`config.mk`:
```
export PLATFORM = ihp-sg13g2
export DESIGN_NAME = alu_core
export DESIGN_NICKNAME = d
export VERILOG_FILES = /design/src/rtl/alu_pkg.sv /design/src/rtl/alu_adder.sv /design/src/rtl/alu_core.sv
export SDC_FILE = /design/constraint.sdc
export NUM_CORES = 1
export LEC_CHECK = 0
export BUFFER_PORTS_ARGS = -buffer_cell sg13g2_buf_2
export CAP_MARGIN = 5
export CORE_MARGIN = 20
export CORE_UTILIZATION = 57
export CTS_BUF_LIST = sg13g2_buf_16
export DETAILED_ROUTE_END_ITERATION = 6
export MAX_ROUTING_LAYER = Metal4
export PLACE_DENSITY = 0.8
export RECOVER_POWER = 50
export SLEW_MARGIN = 20
export SYNTH_ARGS = -nofsm -noshare
export SYNTH_HDL_FRONTEND = slang
export SYNTH_SLANG_ARGS = --single-unit
```
`constraint.sdc`:
```
create_clock -name clk -period 2.5 [get_ports clk]
set_input_delay 0.25 -clock clk [delete_from_list [all_inputs] [get_ports clk]]
set_output_delay 0.25 -clock clk [all_outputs]
set_load 0.05 [all_outputs]
```
`src/rtl/alu_pkg.sv`:
```
// alu_pkg: shared definitions for the alu_core execute-stage ALU.
//   ALU_WIDTH : default operand/result width
//   alu_op_e  : 3-bit operation encoding
//   is_sub()  : decode of the adder B-inversion / carry-in select
package alu_pkg;

  localparam int ALU_WIDTH = 32;

  typedef enum logic [2:0] {
    OP_AND  = 3'b000,
    OP_OR   = 3'b001,
    OP_ADD  = 3'b010,
    OP_XOR  = 3'b011,
    OP_NOR  = 3'b100,
    OP_SLTU = 3'b101,
    OP_SUB  = 3'b110,
    OP_SLT  = 3'b111
  } alu_op_e;

  // Both compares run through the adder as a subtraction, so they share the
  // B-inversion and carry-in of SUB.
  function automatic logic is_sub(input logic [2:0] op);
    return (op == OP_SLTU) || (op == OP_SUB) || (op == OP_SLT);
  endfunction

endpackage

```
`src/rtl/alu_adder.sv`:
```
// alu_adder: WIDTH-bit adder with optional B inversion.
//   i_a, i_b      : operands
//   i_b_invert    : 1 selects ~i_b as the second operand
//   i_carry_in    : carry into bit 0
//   o_sum         : WIDTH-bit sum
//   o_carry_out   : carry out of the MSB
//   o_overflow    : raw signed overflow of the operation as performed
module alu_adder #(
  parameter int WIDTH = 32
) (
  input  logic [WIDTH-1:0] i_a,
  input  logic [WIDTH-1:0] i_b,
  input  logic             i_b_invert,
  input  logic             i_carry_in,
  output logic [WIDTH-1:0] o_sum,
  output logic             o_carry_out,
  output logic             o_overflow
);

  logic [WIDTH-1:0] w_bop;
  logic [WIDTH:0]   w_full;

  assign w_bop       = i_b_invert ? ~i_b : i_b;
  assign w_full      = {1'b0, i_a} + {1'b0, w_bop} + {{WIDTH{1'b0}}, i_carry_in};
  assign o_sum       = w_full[WIDTH-1:0];
  assign o_carry_out = w_full[WIDTH];
  // Like-signed operands producing an opposite-signed sum.
  assign o_overflow  = (i_a[WIDTH-1] == w_bop[WIDTH-1]) &&
                       (w_full[WIDTH-1] != i_a[WIDTH-1]);

endmodule

```
`src/rtl/alu_core.sv`:
```
// alu_core: single-cycle integer ALU with registered result and flags.
//   clk, rst_n        : rising-edge clock, asynchronous active-low reset
//   operation         : function select (alu_op_e encoding)
//   A, B              : operands
//   carry_in, B_invert: combinational adder controls decoded from operation
//   C                 : registered result
//   zero              : registered, set when the registered C is 0
//   overflow          : registered signed overflow (ADD/SUB only)
//   carry_out         : registered adder carry out (ADD/SUB only)
// Build option: define ALU_SAT_EN to saturate ADD/SUB results on signed
// overflow instead of wrapping.
module alu_core
  import alu_pkg::*;
#(
  parameter int WIDTH = ALU_WIDTH
) (
  input  logic             clk,
  input  logic             rst_n,
  input  logic [2:0]       operation,
  input  logic [WIDTH-1:0] A,
  input  logic [WIDTH-1:0] B,
  output logic             carry_in,
  output logic             B_invert,
  output logic [WIDTH-1:0] C,
  output logic             zero,
  output logic             overflow,
  output logic             carry_out
);

  logic [WIDTH-1:0] w_sum;
  logic             w_cout;
  logic             w_ovf_raw;
  logic [WIDTH-1:0] w_result_p0;
  logic             w_ovf_p0;
  logic             w_cout_p0;

  logic [WIDTH-1:0] r_result_p1;
  logic             r_zero_p1;
  logic             r_ovf_p1;
  logic             r_cout_p1;

`ifdef ALU_SAT_EN
  // Clamp to the signed extreme on overflow; the sign of A tells which way
  // the true result went, since both adder operands share that sign.
  function automatic logic [WIDTH-1:0] saturate(input logic [WIDTH-1:0] sum,
                                                input logic             ovf,
                                                input logic             a_msb);
    if (!ovf) return sum;
    return a_msb ? {1'b1, {(WIDTH-1){1'b0}}} : {1'b0, {(WIDTH-1){1'b1}}};
  endfunction
`endif

  assign B_invert = is_sub(operation);
  assign carry_in = is_sub(operation);

  alu_adder #(
    .WIDTH(WIDTH)
  ) u_adder (
    .i_a        (A),
    .i_b        (B),
    .i_b_invert (B_invert),
    .i_carry_in (carry_in),
    .o_sum      (w_sum),
    .o_carry_out(w_cout),
    .o_overflow (w_ovf_raw)
  );

  // ---- stage p0: operation mux ----
  always_comb begin
    w_result_p0 = '0;
    w_ovf_p0    = 1'b0;
    w_cout_p0   = 1'b0;
    case (alu_op_e'(operation))
      OP_AND:  w_result_p0 = A & B;
      OP_OR:   w_result_p0 = A | B;
      OP_XOR:  w_result_p0 = A ^ B;
      OP_NOR:  w_result_p0 = ~(A | B);
      OP_ADD, OP_SUB: begin
`ifdef ALU_SAT_EN
        w_result_p0 = saturate(w_sum, w_ovf_raw, A[WIDTH-1]);
`else
        w_result_p0 = w_sum;
`endif
        w_ovf_p0    = w_ovf_raw;
        w_cout_p0   = w_cout;
      end
      // Unsigned A < B exactly when A - B borrows, i.e. no carry out.
      OP_SLTU: w_result_p0 = {{(WIDTH-1){1'b0}}, ~w_cout};
      // Sign of the difference, corrected when the subtraction overflowed.
      OP_SLT:  w_result_p0 = {{(WIDTH-1){1'b0}}, w_sum[WIDTH-1] ^ w_ovf_raw};
      default: w_result_p0 = '0;
    endcase
  end

  // ---- stage p1: registered result and flags ----
  always_ff @(posedge clk or negedge rst_n) begin
    if (!rst_n) begin
      r_result_p1 <= '0;
      r_zero_p1   <= 1'b0;
      r_ovf_p1    <= 1'b0;
      r_cout_p1   <= 1'b0;
    end else begin
      r_result_p1 <= w_result_p0;
      r_zero_p1   <= (w_result_p0 == '0);
      r_ovf_p1    <= w_ovf_p0;
      r_cout_p1   <= w_cout_p0;
    end
  end

  assign C         = r_result_p1;
  assign zero      = r_zero_p1;
  assign overflow  = r_ovf_p1;
  assign carry_out = r_cout_p1;

endmodule

```
==> impl_table.tex, run 1 <==
\begin{tabular}{lr}
\hline
Metric & Value \\
\hline
\multicolumn{2}{l}{\textbf{Status}} \\
\quad Result of the run & complete, but fails checks \\
\quad Failing checks & negative setup slack \\
\multicolumn{2}{l}{\textbf{Floorplan}} \\
\quad Placeable core region & 22600 um\^{}2 \\
\quad Die span in y & $\sim$190 um \\
\quad Number of placed I/O pins & 106 \\
\quad Effective utilization at floorplan & 0.595 \\
\quad Number of well taps & 0 \\
\quad Overall die area & 37500 um\^{}2 \\
\quad Placement row count & 39 \\
\quad Die Span X & 194 um \\
\multicolumn{2}{l}{\textbf{Placement}} \\
\quad Sum of net half-perimeters after detailed placement & approximately 32000 um \\
\quad Port-buffer cells & 105 \\
\quad Final Wtd Congestion & about 0.67 \\
\quad Total cell area at the placement stage & 16500 um\^{}2 \\
\multicolumn{2}{l}{\textbf{Worst setup path}} \\
\quad Largest stage delay on the critical path & 0.26 ns \\
\quad Worst-path cell chain & buf\_16 > o21ai\_1 > buf\_8 > buf\_8 > nor3\_2 > nand2b\_1 > o21ai\_1 > buf\_2 > a221oi\_1 > buf\_2 > buf\_1 > o21ai\_1 > buf\_2 > a21oi\_2 > o21ai\_1 > buf\_1 > nand2\_2 > a21o\_1 > mux2\_1 > nand4\_1 > or4\_1 > nor4\_2 \\
\quad Cell type of the slowest stage on the worst timing path & or4\_1 \\
\quad Origin of the worst setup path & operation[0] \\
\quad Critical path required time & roughly 2.5 ns \\
\quad Most numerous cell on the critical path & o21ai\_1 \\
\quad Category of the most critical setup path & primary input to register \\
\quad Biggest fanout along the worst timing path & 8 \\
\quad Crit end category & register \\
\quad Critical path capture point & zero\$\_DFF\_PN0\_ \\
\quad CP startpoint kind & primary input \\
\quad Data arrival time of the critical path & 2.97 ns \\
\multicolumn{2}{l}{\textbf{Power}} \\
\quad Combinational share of power & 0.495 \\
\quad Part of the total power dissipated in sequential elements & 0.272 \\
\quad Power dissipated by switching net loads & roughly 1.2 mW \\
\quad Leakage power & approximately 440 nW \\
\quad Cell internal pwr & 2.04 mW \\
\quad Power per cell area & 185 nW/um\^{}2 \\
\quad Max IR drop VDD & 0.00351 V \\
\quad Sw frac & 0.367 \\
\quad Total design power & $\sim$3.2 mW \\
\quad Clock Power Share & 0.233 \\
\multicolumn{2}{l}{\textbf{Global routing}} \\
\quad Pin count of the biggest net entering global routing & 9 \\
\quad Number of global-route vias before repair & 9854 \\
\quad GRT Overall Usage & 0.196 \\
\quad Residual overflow from global routing & 0 \\
\quad Antenna violations before repair & 0 \\
\quad First-pass GRT wire length & 63000 um \\
\multicolumn{2}{l}{\textbf{Drt}} \\
\quad Sum of Metal4 wire segment lengths after detailed routing & about 5600 um \\
\quad Metal3 layer wire length in the routed design & 17700 um \\
\quad Final antenna-violating net count & 0 \\
\quad Total DRC errors in the routed layout & 0 \\
\quad Vias post-DR & 10900 \\
\quad Pre-Repair DR Iteration Count & 5 \\
\quad Average wire length per cell after detail routing & approximately 25 um \\
\quad Total routed wire length on the Metal2 layer & 18600 um \\
\quad DRT iter0 DRCs & about 1200 \\
\quad Aggregate routed wire length & 41900 um \\
\quad Via-per-instance ratio & 6.61 \\
\multicolumn{2}{l}{\textbf{STA}} \\
\quad Hold slack final & 0.384 ns \\
\quad Total of endpoints with negative setup slack in the final report & 10 \\
\quad Highest Clock Rate & 340 MHz \\
\quad Pins Over Slew Limit & 0 \\
\quad Final period utilization & 1.18 \\
\quad Final hold viol count & 0 \\
\quad Worst slew margin relative to its limit & 0.856 \\
\quad Transition time at the pin with the least slew margin & 0.361 ns \\
\quad RSZ-0062 raised after global routing & true \\
\quad Final worst-path setup slack & -0.443 ns \\
\quad Number of max-fanout violations in the final report & 0 \\
\quad Clock period minus worst slack & 2.94 ns \\
\multicolumn{2}{l}{\textbf{Cells and area}} \\
\quad Fraction of final layout cells with drive strength greater than 1 & 0.114 \\
\quad Layout overhead on the synthesized area & 29.8\% \\
\quad Design Area, Final & 17400 um\^{}2 \\
\quad Area of combinational cells with multiple inputs & 10400 um\^{}2 \\
\quad Number of fillers in the final layout & roughly 1100 \\
\quad Most used cells in the layout excluding fill and tap cells & buf\_1 (405), o21ai\_1 (134), buf\_2 (121) \\
\quad Antenna Diode Count & 0 \\
\quad NumNets Final & about 1700 \\
\quad Most frequent standard cell in the layout excluding fill and tap cells & buf\_1 \\
\quad Register Area & approximately 1700 um\^{}2 \\
\multicolumn{2}{l}{\textbf{Clocking}} \\
\quad Root buffer cell & buf\_16 \\
\quad CTS buffer count & 9 \\
\quad H-tree lvl count & 3 \\
\quad Buffer levels on the longest clock path & 2 \\
\quad Reg clk slew, reported paths & 0.02 ns \\
\quad Hold-fix buffer count after cts & 0 \\
\quad CTS tree & done \\
\quad Total clock sinks & 35 \\
\multicolumn{2}{l}{\textbf{Yosys}} \\
\quad Mapped cell area & 13400 um\^{}2 \\
\quad Synthesized Nets & 1287 \\
\quad Netlist cell types & 39 \\
\quad Syn Inst Count & 1218 \\
\quad Yosys warns & 1 \\
\quad Average cell area after synthesis & 11.0 um\^{}2 \\
\quad Share of synthesized area occupied by flip-flops and latches & 0.128 \\
\quad Number of register bits inferred by synthesis & 35 \\
\multicolumn{2}{l}{\textbf{Worst hold path}} \\
\quad Tightest Hold Check Type & primary input to register \\
\multicolumn{2}{l}{\textbf{Job}} \\
\quad Maximum Capacitance Violations & 0 \\
\hline
\end{tabular}
[per-stage QoR]
step / worst slack, ns / util / setup TNS (ns) / std cells
6_report: -0.443 / 0.773 / -1.70 / 1652
3_3_place_gp: -0.454 / 0.730 / -2.47 / 1600
3_5_place_dp: -0.519 / 0.730 / -3.54 / 1600
2_1_floorplan: 0.00107 / - / 0 / 1218
4_1_cts: -0.231 / 0.762 / -0.545 / 1635
5_1_grt: -0.572 / 0.773 / -2.91 / 1652
[final cells by class]
type / instances / share of cell area
Inverter: 39 / 0.0124
Multi-Input combinational cell: 1012 / 0.597
Timing Repair Buffer: 552 / 0.267
Clock inverter: 5 / 0.00156
Clock buffer: 9 / 0.0234
Sequential cell: 35 / 0.0983
[power by group through the flow]
| stage | sequential, mW | clock (mW) | combinational, mW |
|---|---|---|---|
| 2_1_floorplan | 1.02 | 0 | 0.808 |
| 3_3_place_gp | 0.879 | 0 | 1.43 |
| 3_5_place_dp | 0.880 | 0 | 1.47 |
| 4_1_cts | 0.878 | 0.754 | 1.52 |
| 5_1_grt | 0.881 | 0.783 | 1.70 |
| 6_report | 0.878 | 0.752 | 1.60 |
[logic make-up after synthesis]
| logic type | count (synthesis) | synth area share |
|---|---|---|
| and+or+nand+nor | 550 | 0.366 |
| DFF | 35 | 0.128 |
| xor gates and xnor gates | 78 | 0.0843 |
| AOI/OAI and AO/OA | 341 | 0.258 |
| muxes | 43 | 0.0581 |
| buffers and inverters | 171 | 0.105 |
[routing by layer]
layer   vias to the layer above  track usage  share of wire
Metal3                      942        0.214           0.42
Metal2                     4830        0.353           0.44
Metal5                        -            -              0
Metal1                     5150            -              -
Metal4                        0       0.0163           0.13
[Yosys cell counts, drive strengths merged]
| cell | n | area, um^2 |
|---|---|---|
| nand3b | 9 | 114 |
| and3 | 12 | 152 |
| nand2 | 124 | 907 |
| buf | 132 | 1200 |
| mux2 | 43 | 780 |
| o21ai | 134 | 1220 |
| and2 | 35 | 318 |
| or2 | 39 | 356 |
| a22oi | 55 | 597 |
| dfrbpq | 35 | 1710 |
| nand4 | 31 | 337 |
| a21o | 35 | 445 |
| a221oi | 25 | 363 |
| or4 | 10 | 145 |
| nand2b | 34 | 314 |
| and4 | 3 | 43.5 |
| xor2 | 36 | 523 |
| nor2 | 106 | 773 |
| xnor2 | 42 | 610 |
| nor2b | 21 | 191 |
| nand3 | 65 | 590 |
| nor3 | 26 | 243 |
| inv | 39 | 214 |
| a21oi | 92 | 851 |
| or3 | 21 | 267 |
| nor4 | 14 | 174 |
[worst max-delay path: cells and delay by family]
family,cells,cell delay [ns]
AOI/OAI and AO/OA,7,0.96
and+or+nand+nor,6,0.72
muxes,1,0.15
buffers and inverters,8,0.88
[sequential cells by signal, indices dropped and copies added (netlist names)]
name / flops
C: 32
carry_out: 1
overflow: 1
zero: 1
[what timing repair did]
item,4_1_cts,5_1_grt
pin swaps,43,55
gates resized for setup,17,32
setup buffers,24,30
endpoints found under the setup margin,7,16
[worst min-delay path by stage]
stage / startpoint / endpoint / slack (ns) / depth (start not counted)
3_3_place_gp: rst_n / C[5]$_DFF_PN0_ / 0.49 / 1
6_report: A[31] / overflow$_DFF_PN0_ / 0.38 / 4
4_1_cts: rst_n / C[6]$_DFF_PN0_ / 0.32 / 1
5_1_grt: A[31] / overflow$_DFF_PN0_ / 0.37 / 4
2_1_floorplan: rst_n / C[0]$_DFF_PN0_ / 0.35 / 0
3_5_place_dp: rst_n / C[4]$_DFF_PN0_ / 0.49 / 1
Power figures use the tool's default switching activity.
==> run 2: changes to the inputs <==
Settings changed: CORE_ASPECT_RATIO from default to 0.7, SKIP_CTS_REPAIR_TIMING from default to 1.
==> run 2 against run 1 <==
Compared with the run above:
- the flow still finishes with violations (negative setup slack)
- wire length rose by 0.14%
- first-iteration DRC count fell by 9.2%
- total power fell by 1.9%
- maximum frequency fell by 0.40%
- clock power fell by 4.4%
- worst setup slack got worse by 0.012 ns
- global-route usage rose by 0.14 points
- utilization fell by 2.3 points
- clock-buffer cell count did not move
- critical endpoint unchanged
==> impl_table.tex, run 2 (synthesis results as in run 1) <==
\begin{tabular}{lr}
\hline
Metric & Value \\
\hline
\multicolumn{2}{l}{\textbf{STA}} \\
\quad Clock period minus worst slack & 2.95 ns \\
\quad TNS Setup & -1.43 ns \\
\quad Final period utilization & 1.18 \\
\quad Total of endpoints with negative setup slack in the final report & 10 \\
\quad Worst slew margin relative to its limit & 0.806 \\
\quad Transition time at the pin with the least slew margin & 0.488 ns \\
\quad Number of max-fanout violations in the final report & 0 \\
\quad Highest Clock Rate & 338 MHz \\
\quad Final worst-path setup slack & -0.454 ns \\
\quad RSZ-0062 raised after global routing & true \\
\quad Final hold viol count & 0 \\
\quad Pins Over Slew Limit & 0 \\
\multicolumn{2}{l}{\textbf{Cells and area}} \\
\quad Layout overhead on the synthesized area & 27.6\% \\
\quad Most frequent standard cell in the layout excluding fill and tap cells & buf\_1 \\
\quad Number of fillers in the final layout & between 1000 and 1500 \\
\quad Number of flip-flops in the largest register & 32 \\
\quad Register Area & 1710 um\^{}2 \\
\quad Count of placed standard cells in the final layout, fillers left out & about 1600 \\
\quad Most used cells in the layout excluding fill and tap cells & buf\_1 (382), o21ai\_1 (134), buf\_2 (122) \\
\quad Fraction of final layout cells with drive strength greater than 1 & 0.113 \\
\quad Antenna Diode Count & 0 \\
\quad NumNets Final & 1693 \\
\quad Area of combinational cells with multiple inputs & 10400 um\^{}2 \\
\multicolumn{2}{l}{\textbf{Worst hold path}} \\
\quad Tightest Hold Check Type & primary input to async pin \\
\multicolumn{2}{l}{\textbf{Drt}} \\
\quad Metal3 layer wire length in the routed design & between 20000 and 25000 um \\
\quad Pre-Repair DR Iteration Count & 5 \\
\quad Aggregate routed wire length & 41900 um \\
\quad Sum of Metal4 wire segment lengths after detailed routing & 3810 um \\
\quad Final antenna-violating net count & 0 \\
\quad DRT iter0 DRCs & 1049 \\
\quad Vias post-DR & 10600 \\
\quad Via-per-instance ratio & 6.53 \\
\quad Total routed wire length on the Metal2 layer & 18000 um \\
\quad Total DRC errors in the routed layout & 0 \\
\quad Average wire length per cell after detail routing & roughly 26 um \\
\multicolumn{2}{l}{\textbf{Floorplan}} \\
\quad Die span in y & 168 um \\
\quad Effective utilization at floorplan & 0.588 \\
\quad Overall die area & 37700 um\^{}2 \\
\quad Number of placed I/O pins & approximately 110 \\
\quad Number of well taps & 0 \\
\quad Die Span X & 224 um \\
\quad Placement row count & 33 \\
\quad Placeable core region & 22900 um\^{}2 \\
\multicolumn{2}{l}{\textbf{Power}} \\
\quad Leakage power & approximately 460 nW \\
\quad Clock Power Share & 0.227 \\
\quad Part of the total power dissipated in sequential elements & 0.277 \\
\quad Combinational share of power & 0.496 \\
\quad Sw frac & 0.362 \\
\quad Cell internal pwr & between 2 and 2.5 mW \\
\quad Max IR drop VDD & 0.00805 V \\
\quad Power dissipated by switching net loads & 1.15 mW \\
\quad Power per cell area & 185 nW/um\^{}2 \\
\multicolumn{2}{l}{\textbf{Worst setup path}} \\
\quad Crit end category & register \\
\quad Category of the most critical setup path & primary input to register \\
\quad Biggest fanout along the worst timing path & 7 \\
\quad CP startpoint kind & primary input \\
\quad Critical path required time & 2.51 ns \\
\quad Data arrival time of the critical path & 2.96 ns \\
\multicolumn{2}{l}{\textbf{Global routing}} \\
\quad Pin count of the biggest net entering global routing & 9 \\
\quad Residual overflow from global routing & 0 \\
\quad Number of global-route vias before repair & 9915 \\
\quad Antenna violations before repair & 0 \\
\quad GRT Overall Usage & 0.197 \\
\quad First-pass GRT wire length & 64500 um \\
\multicolumn{2}{l}{\textbf{Clocking}} \\
\quad Buffer levels on the longest clock path & 2 \\
\quad Total clock sinks & 35 \\
\quad H-tree lvl count & 3 \\
\quad Reg clk slew, reported paths & $\sim$0.02 ns \\
\quad Root buffer cell & buf\_16 \\
\quad CTS buffer count & 9 \\
\quad CTS tree & done \\
\multicolumn{2}{l}{\textbf{Status}} \\
\quad Failing checks & negative setup slack \\
\quad Result of the run & complete, but fails checks \\
\multicolumn{2}{l}{\textbf{Placement}} \\
\quad Number of cells in the design after placement & 1590 \\
\quad Port-buffer cells & 105 \\
\quad Final Wtd Congestion & 0.725 \\
\quad Sum of net half-perimeters after detailed placement & about 34000 um \\
\multicolumn{2}{l}{\textbf{Job}} \\
\quad Maximum Capacitance Violations & 0 \\
\hline
\end{tabular}
run 2: through the flow:
stage                     total power, mW  setup slack (ns)  utilization  instance area [um^2]  hold slack (ns)
after floorplan                      1.83           0.00107            -                 13500            0.347
after global placement               2.30            -0.445        0.713                 16300            0.462
after detailed placement             2.35            -0.564        0.713                 16300            0.469
after CTS                            3.08            -0.422        0.732                 16800            0.307
after global routing                 3.31            -0.567        0.750                 17100            0.381
final                                3.16            -0.454        0.750                 17100            0.374
run 2: final timing paths:
| check | start | endpoint | slack [ns] | depth (start not counted) |
|---|---|---|---|---|
| min | rst_n | C[4]$_DFF_PN0_ | 0.37 | 1 |
| max | operation[1] | zero$_DFF_PN0_ | -0.45 | 21 |
| max in group asynchronous | rst_n | zero$_DFF_PN0_ | 1.49 | 4 |
| min in group clk | A[31] | overflow$_DFF_PN0_ | 0.40 | 4 |
run 2: area by class of cell:
class / instances / area share
clock buffer: 9 / 0.0238
multi-input combinational: 1012 / 0.606
sequential: 35 / 0.100
inverter: 39 / 0.0126
clock inverter: 5 / 0.00159
timing repair buffer: 527 / 0.256
run 2: critical path: stages:
cell and delay [ns]:
buf_16 0.06, o21ai_1 0.17, buf_4 0.19, buf_1 0.09
mux2_1 0.15, o21ai_1 0.12, a21oi_2 0.08, a221oi_1 0.17
buf_2 0.14, buf_8 0.09, o21ai_1 0.08, nand4_1 0.06
buf_2 0.09, buf_2 0.10, mux2_1 0.17, a22oi_1 0.09
and3_2 0.21, nand4_1 0.14, nor4_2 0.16, nand4_1 0.18
nor4_2 0.19
run 2: power by group through the flow:
stage	clock [mW]	combinational, mW	sequential, mW
2_1_floorplan	0	0.808	1.02
3_3_place_gp	0	1.43	0.878
3_5_place_dp	0	1.47	0.881
4_1_cts	0.722	1.48	0.879
5_1_grt	0.756	1.67	0.883
6_report	0.719	1.57	0.877
run 2: routing by layer:
| layer | GRT usage | share of wire | vias to the layer above |
|---|---|---|---|
| Metal2 | 0.332 | 0.43 | 4810 |
| Metal4 | 0.00485 | 0.091 | 0 |
| Metal3 | 0.241 | 0.48 | 708 |
| Metal1 | - | - | 5102 |
| Metal5 | - | 0 | - |
==> run 3: changes to the inputs <==
Settings changed: RECOVER_POWER 50 to default.
==> run 3 against run 2 <==
Compared with the run above:
- the flow still finishes with violations (negative setup slack)
- sequential power about the same
- worst hold slack got worse by 0.061 ns
- clock power about the same
- critical path depth unchanged
- utilization up 0.21 points
- global-route usage unchanged
- final cell count did not move
- via count up 0.21%
- non-clock buffer count is the same
- first-iteration DRC count fell by 7.4%
- clock-buffer cell count stayed put
- combinational power is essentially flat
- largest cell class unchanged
==> impl_table.tex, run 3 (synthesis results as in run 1) <==
\begin{tabular}{lr}
\hline
Metric & Value \\
\hline
\multicolumn{2}{l}{\textbf{Clocking}} \\
\quad Reg clk slew, reported paths & approximately 0.020 ns \\
\quad CTS tree & done \\
\quad Root buffer cell & buf\_16 \\
\quad Buffer levels on the longest clock path & 2 \\
\quad CTS buffer count & 9 \\
\quad Total clock sinks & 35 \\
\quad H-tree lvl count & 3 \\
\multicolumn{2}{l}{\textbf{Worst setup path}} \\
\quad Levels on crit path & 21 \\
\quad Category of cells accounting for the largest share of critical-path delay & simple AND/OR/NAND/NOR gates \\
\quad CP startpoint kind & primary input \\
\quad Data arrival time of the critical path & $\sim$3.0 ns \\
\quad Crit end category & register \\
\quad Category of the most critical setup path & primary input to register \\
\quad Worst-path cell chain & buf\_16 > o21ai\_1 > buf\_4 > buf\_1 > mux2\_1 > o21ai\_1 > a21oi\_2 > a221oi\_1 > buf\_2 > buf\_8 > o21ai\_1 > nand4\_1 > buf\_2 > buf\_2 > mux2\_1 > a22oi\_1 > and3\_2 > nand4\_1 > nor4\_2 > nand4\_1 > nor4\_2 \\
\quad Biggest fanout along the worst timing path & 7 \\
\quad Cell type of the slowest stage on the worst timing path & and3\_2 \\
\quad Bufs and invs on worst path & 7 \\
\quad Critical path required time & approximately 2.5 ns \\
\quad Largest stage delay on the critical path & 0.21 ns \\
\multicolumn{2}{l}{\textbf{Global routing}} \\
\quad Residual overflow from global routing & 0 \\
\quad GRT Overall Usage & 0.197 \\
\quad First-pass GRT wire length & about 64000 um \\
\quad Pin count of the biggest net entering global routing & 9 \\
\quad Number of global-route vias before repair & between 9000 and 10000 \\
\quad Antenna violations before repair & 0 \\
\multicolumn{2}{l}{\textbf{STA}} \\
\quad Transition time at the pin with the least slew margin & 0.495 ns \\
\quad Pins Over Slew Limit & 0 \\
\quad Final hold viol count & 0 \\
\quad Final period utilization & 1.19 \\
\quad Hold slack final & 0.313 ns \\
\quad Number of max-fanout violations in the final report & 0 \\
\quad RSZ-0062 raised after global routing & true \\
\quad Highest Clock Rate & 337 MHz \\
\quad Clock period minus worst slack & 2.97 ns \\
\quad Final worst-path setup slack & -0.469 ns \\
\quad Total of endpoints with negative setup slack in the final report & 10 \\
\quad Worst slew margin relative to its limit & 0.803 \\
\multicolumn{2}{l}{\textbf{Placement}} \\
\quad Number of cells in the design after placement & 1590 \\
\quad Sum of net half-perimeters after detailed placement & 34400 um \\
\quad Total cell area at the placement stage & between 15000 and 20000 um\^{}2 \\
\quad Final Wtd Congestion & 0.725 \\
\quad Port-buffer cells & $\sim$110 \\
\multicolumn{2}{l}{\textbf{Drt}} \\
\quad Total DRC errors in the routed layout & 0 \\
\quad DRT iter0 DRCs & 971 \\
\quad Aggregate routed wire length & 42000 um \\
\quad Final antenna-violating net count & 0 \\
\quad Via-per-instance ratio & $\sim$6.5 \\
\quad Pre-Repair DR Iteration Count & 5 \\
\quad Vias post-DR & 10600 \\
\quad Average wire length per cell after detail routing & 25.8 um \\
\multicolumn{2}{l}{\textbf{Floorplan}} \\
\quad Die span in y & 168 um \\
\quad Number of well taps & 0 \\
\quad Number of placed I/O pins & 106 \\
\quad Placeable core region & 22900 um\^{}2 \\
\quad Placement row count & 33 \\
\quad Die Span X & between 200 and 250 um \\
\quad Overall die area & between 30000 and 40000 um\^{}2 \\
\quad Effective utilization at floorplan & 0.588 \\
\multicolumn{2}{l}{\textbf{Cells and area}} \\
\quad Layout overhead on the synthesized area & 27.9\% \\
\quad Count of placed standard cells in the final layout, fillers left out & 1627 \\
\quad Number of flip-flops in the largest register & 32 \\
\quad Most used cells in the layout excluding fill and tap cells & buf\_1 (356), buf\_2 (148), o21ai\_1 (134) \\
\quad NumNets Final & 1693 \\
\quad Number of fillers in the final layout & 1152 \\
\quad Design Area, Final & 17200 um\^{}2 \\
\quad Most frequent standard cell in the layout excluding fill and tap cells & buf\_1 \\
\quad Fraction of final layout cells with drive strength greater than 1 & 0.129 \\
\quad Antenna Diode Count & 0 \\
\multicolumn{2}{l}{\textbf{Power}} \\
\quad Max IR drop VDD & roughly 0.0073 V \\
\quad Total design power & 3.18 mW \\
\quad Leakage power & 462 nW \\
\quad Power per cell area & 185 nW/um\^{}2 \\
\multicolumn{2}{l}{\textbf{Status}} \\
\quad Failing checks & negative setup slack \\
\quad Result of the run & complete, but fails checks \\
\multicolumn{2}{l}{\textbf{Worst hold path}} \\
\quad Tightest Hold Check Type & primary input to async pin \\
\multicolumn{2}{l}{\textbf{Job}} \\
\quad Maximum Capacitance Violations & 0 \\
\hline
\end{tabular}
==> run 3: where the power goes <==
part           internal [mW]  total (mW)  switching (mW)
Clock                  0.528       0.720           0.192
Combinational          0.641        1.58           0.943
Sequential             0.862       0.878          0.0162
==> run 3: path summary, 6_finish.rpt <==
| check | start | to |
|---|---|---|
| worst max-delay path | operation[1] | zero$_DFF_PN0_ |
| worst min-delay path | rst_n | C[4]$_DFF_PN0_ |
| min in group clk | A[31] | overflow$_DFF_PN0_ |
| max in group asynchronous | rst_n | C[0]$_DFF_PN0_ |
==> run 3: per-layer routing <==
metal	part of all wire	wire, um	GRT usage
Metal5	0	0	-
Metal4	0.085	3560	0.00485
Metal3	0.48	20200	0.241
Metal2	0.43	18200	0.332
==> run 3: cell type report <==
class	count	area [um^2]	share of cell area
multi-input cells	1012	10400	0.604
repair buffers	527	4430	0.258
flip-flops and latches	35	1710	0.0997
clock buffers	9	408	0.0237
inverters	39	216	0.0126
clock inverters	5	27.2	0.00158
==> run 3: through the flow <==
step,worst slack [ns],util,TNS (ns)
after floorplan,0.00107,-,0
after global placement,-0.445,0.713,-1.96
after detailed placement,-0.564,0.713,-3.60
after CTS,-0.422,0.732,-1.37
after global routing,-0.567,0.752,-2.67
final,-0.469,0.752,-1.46
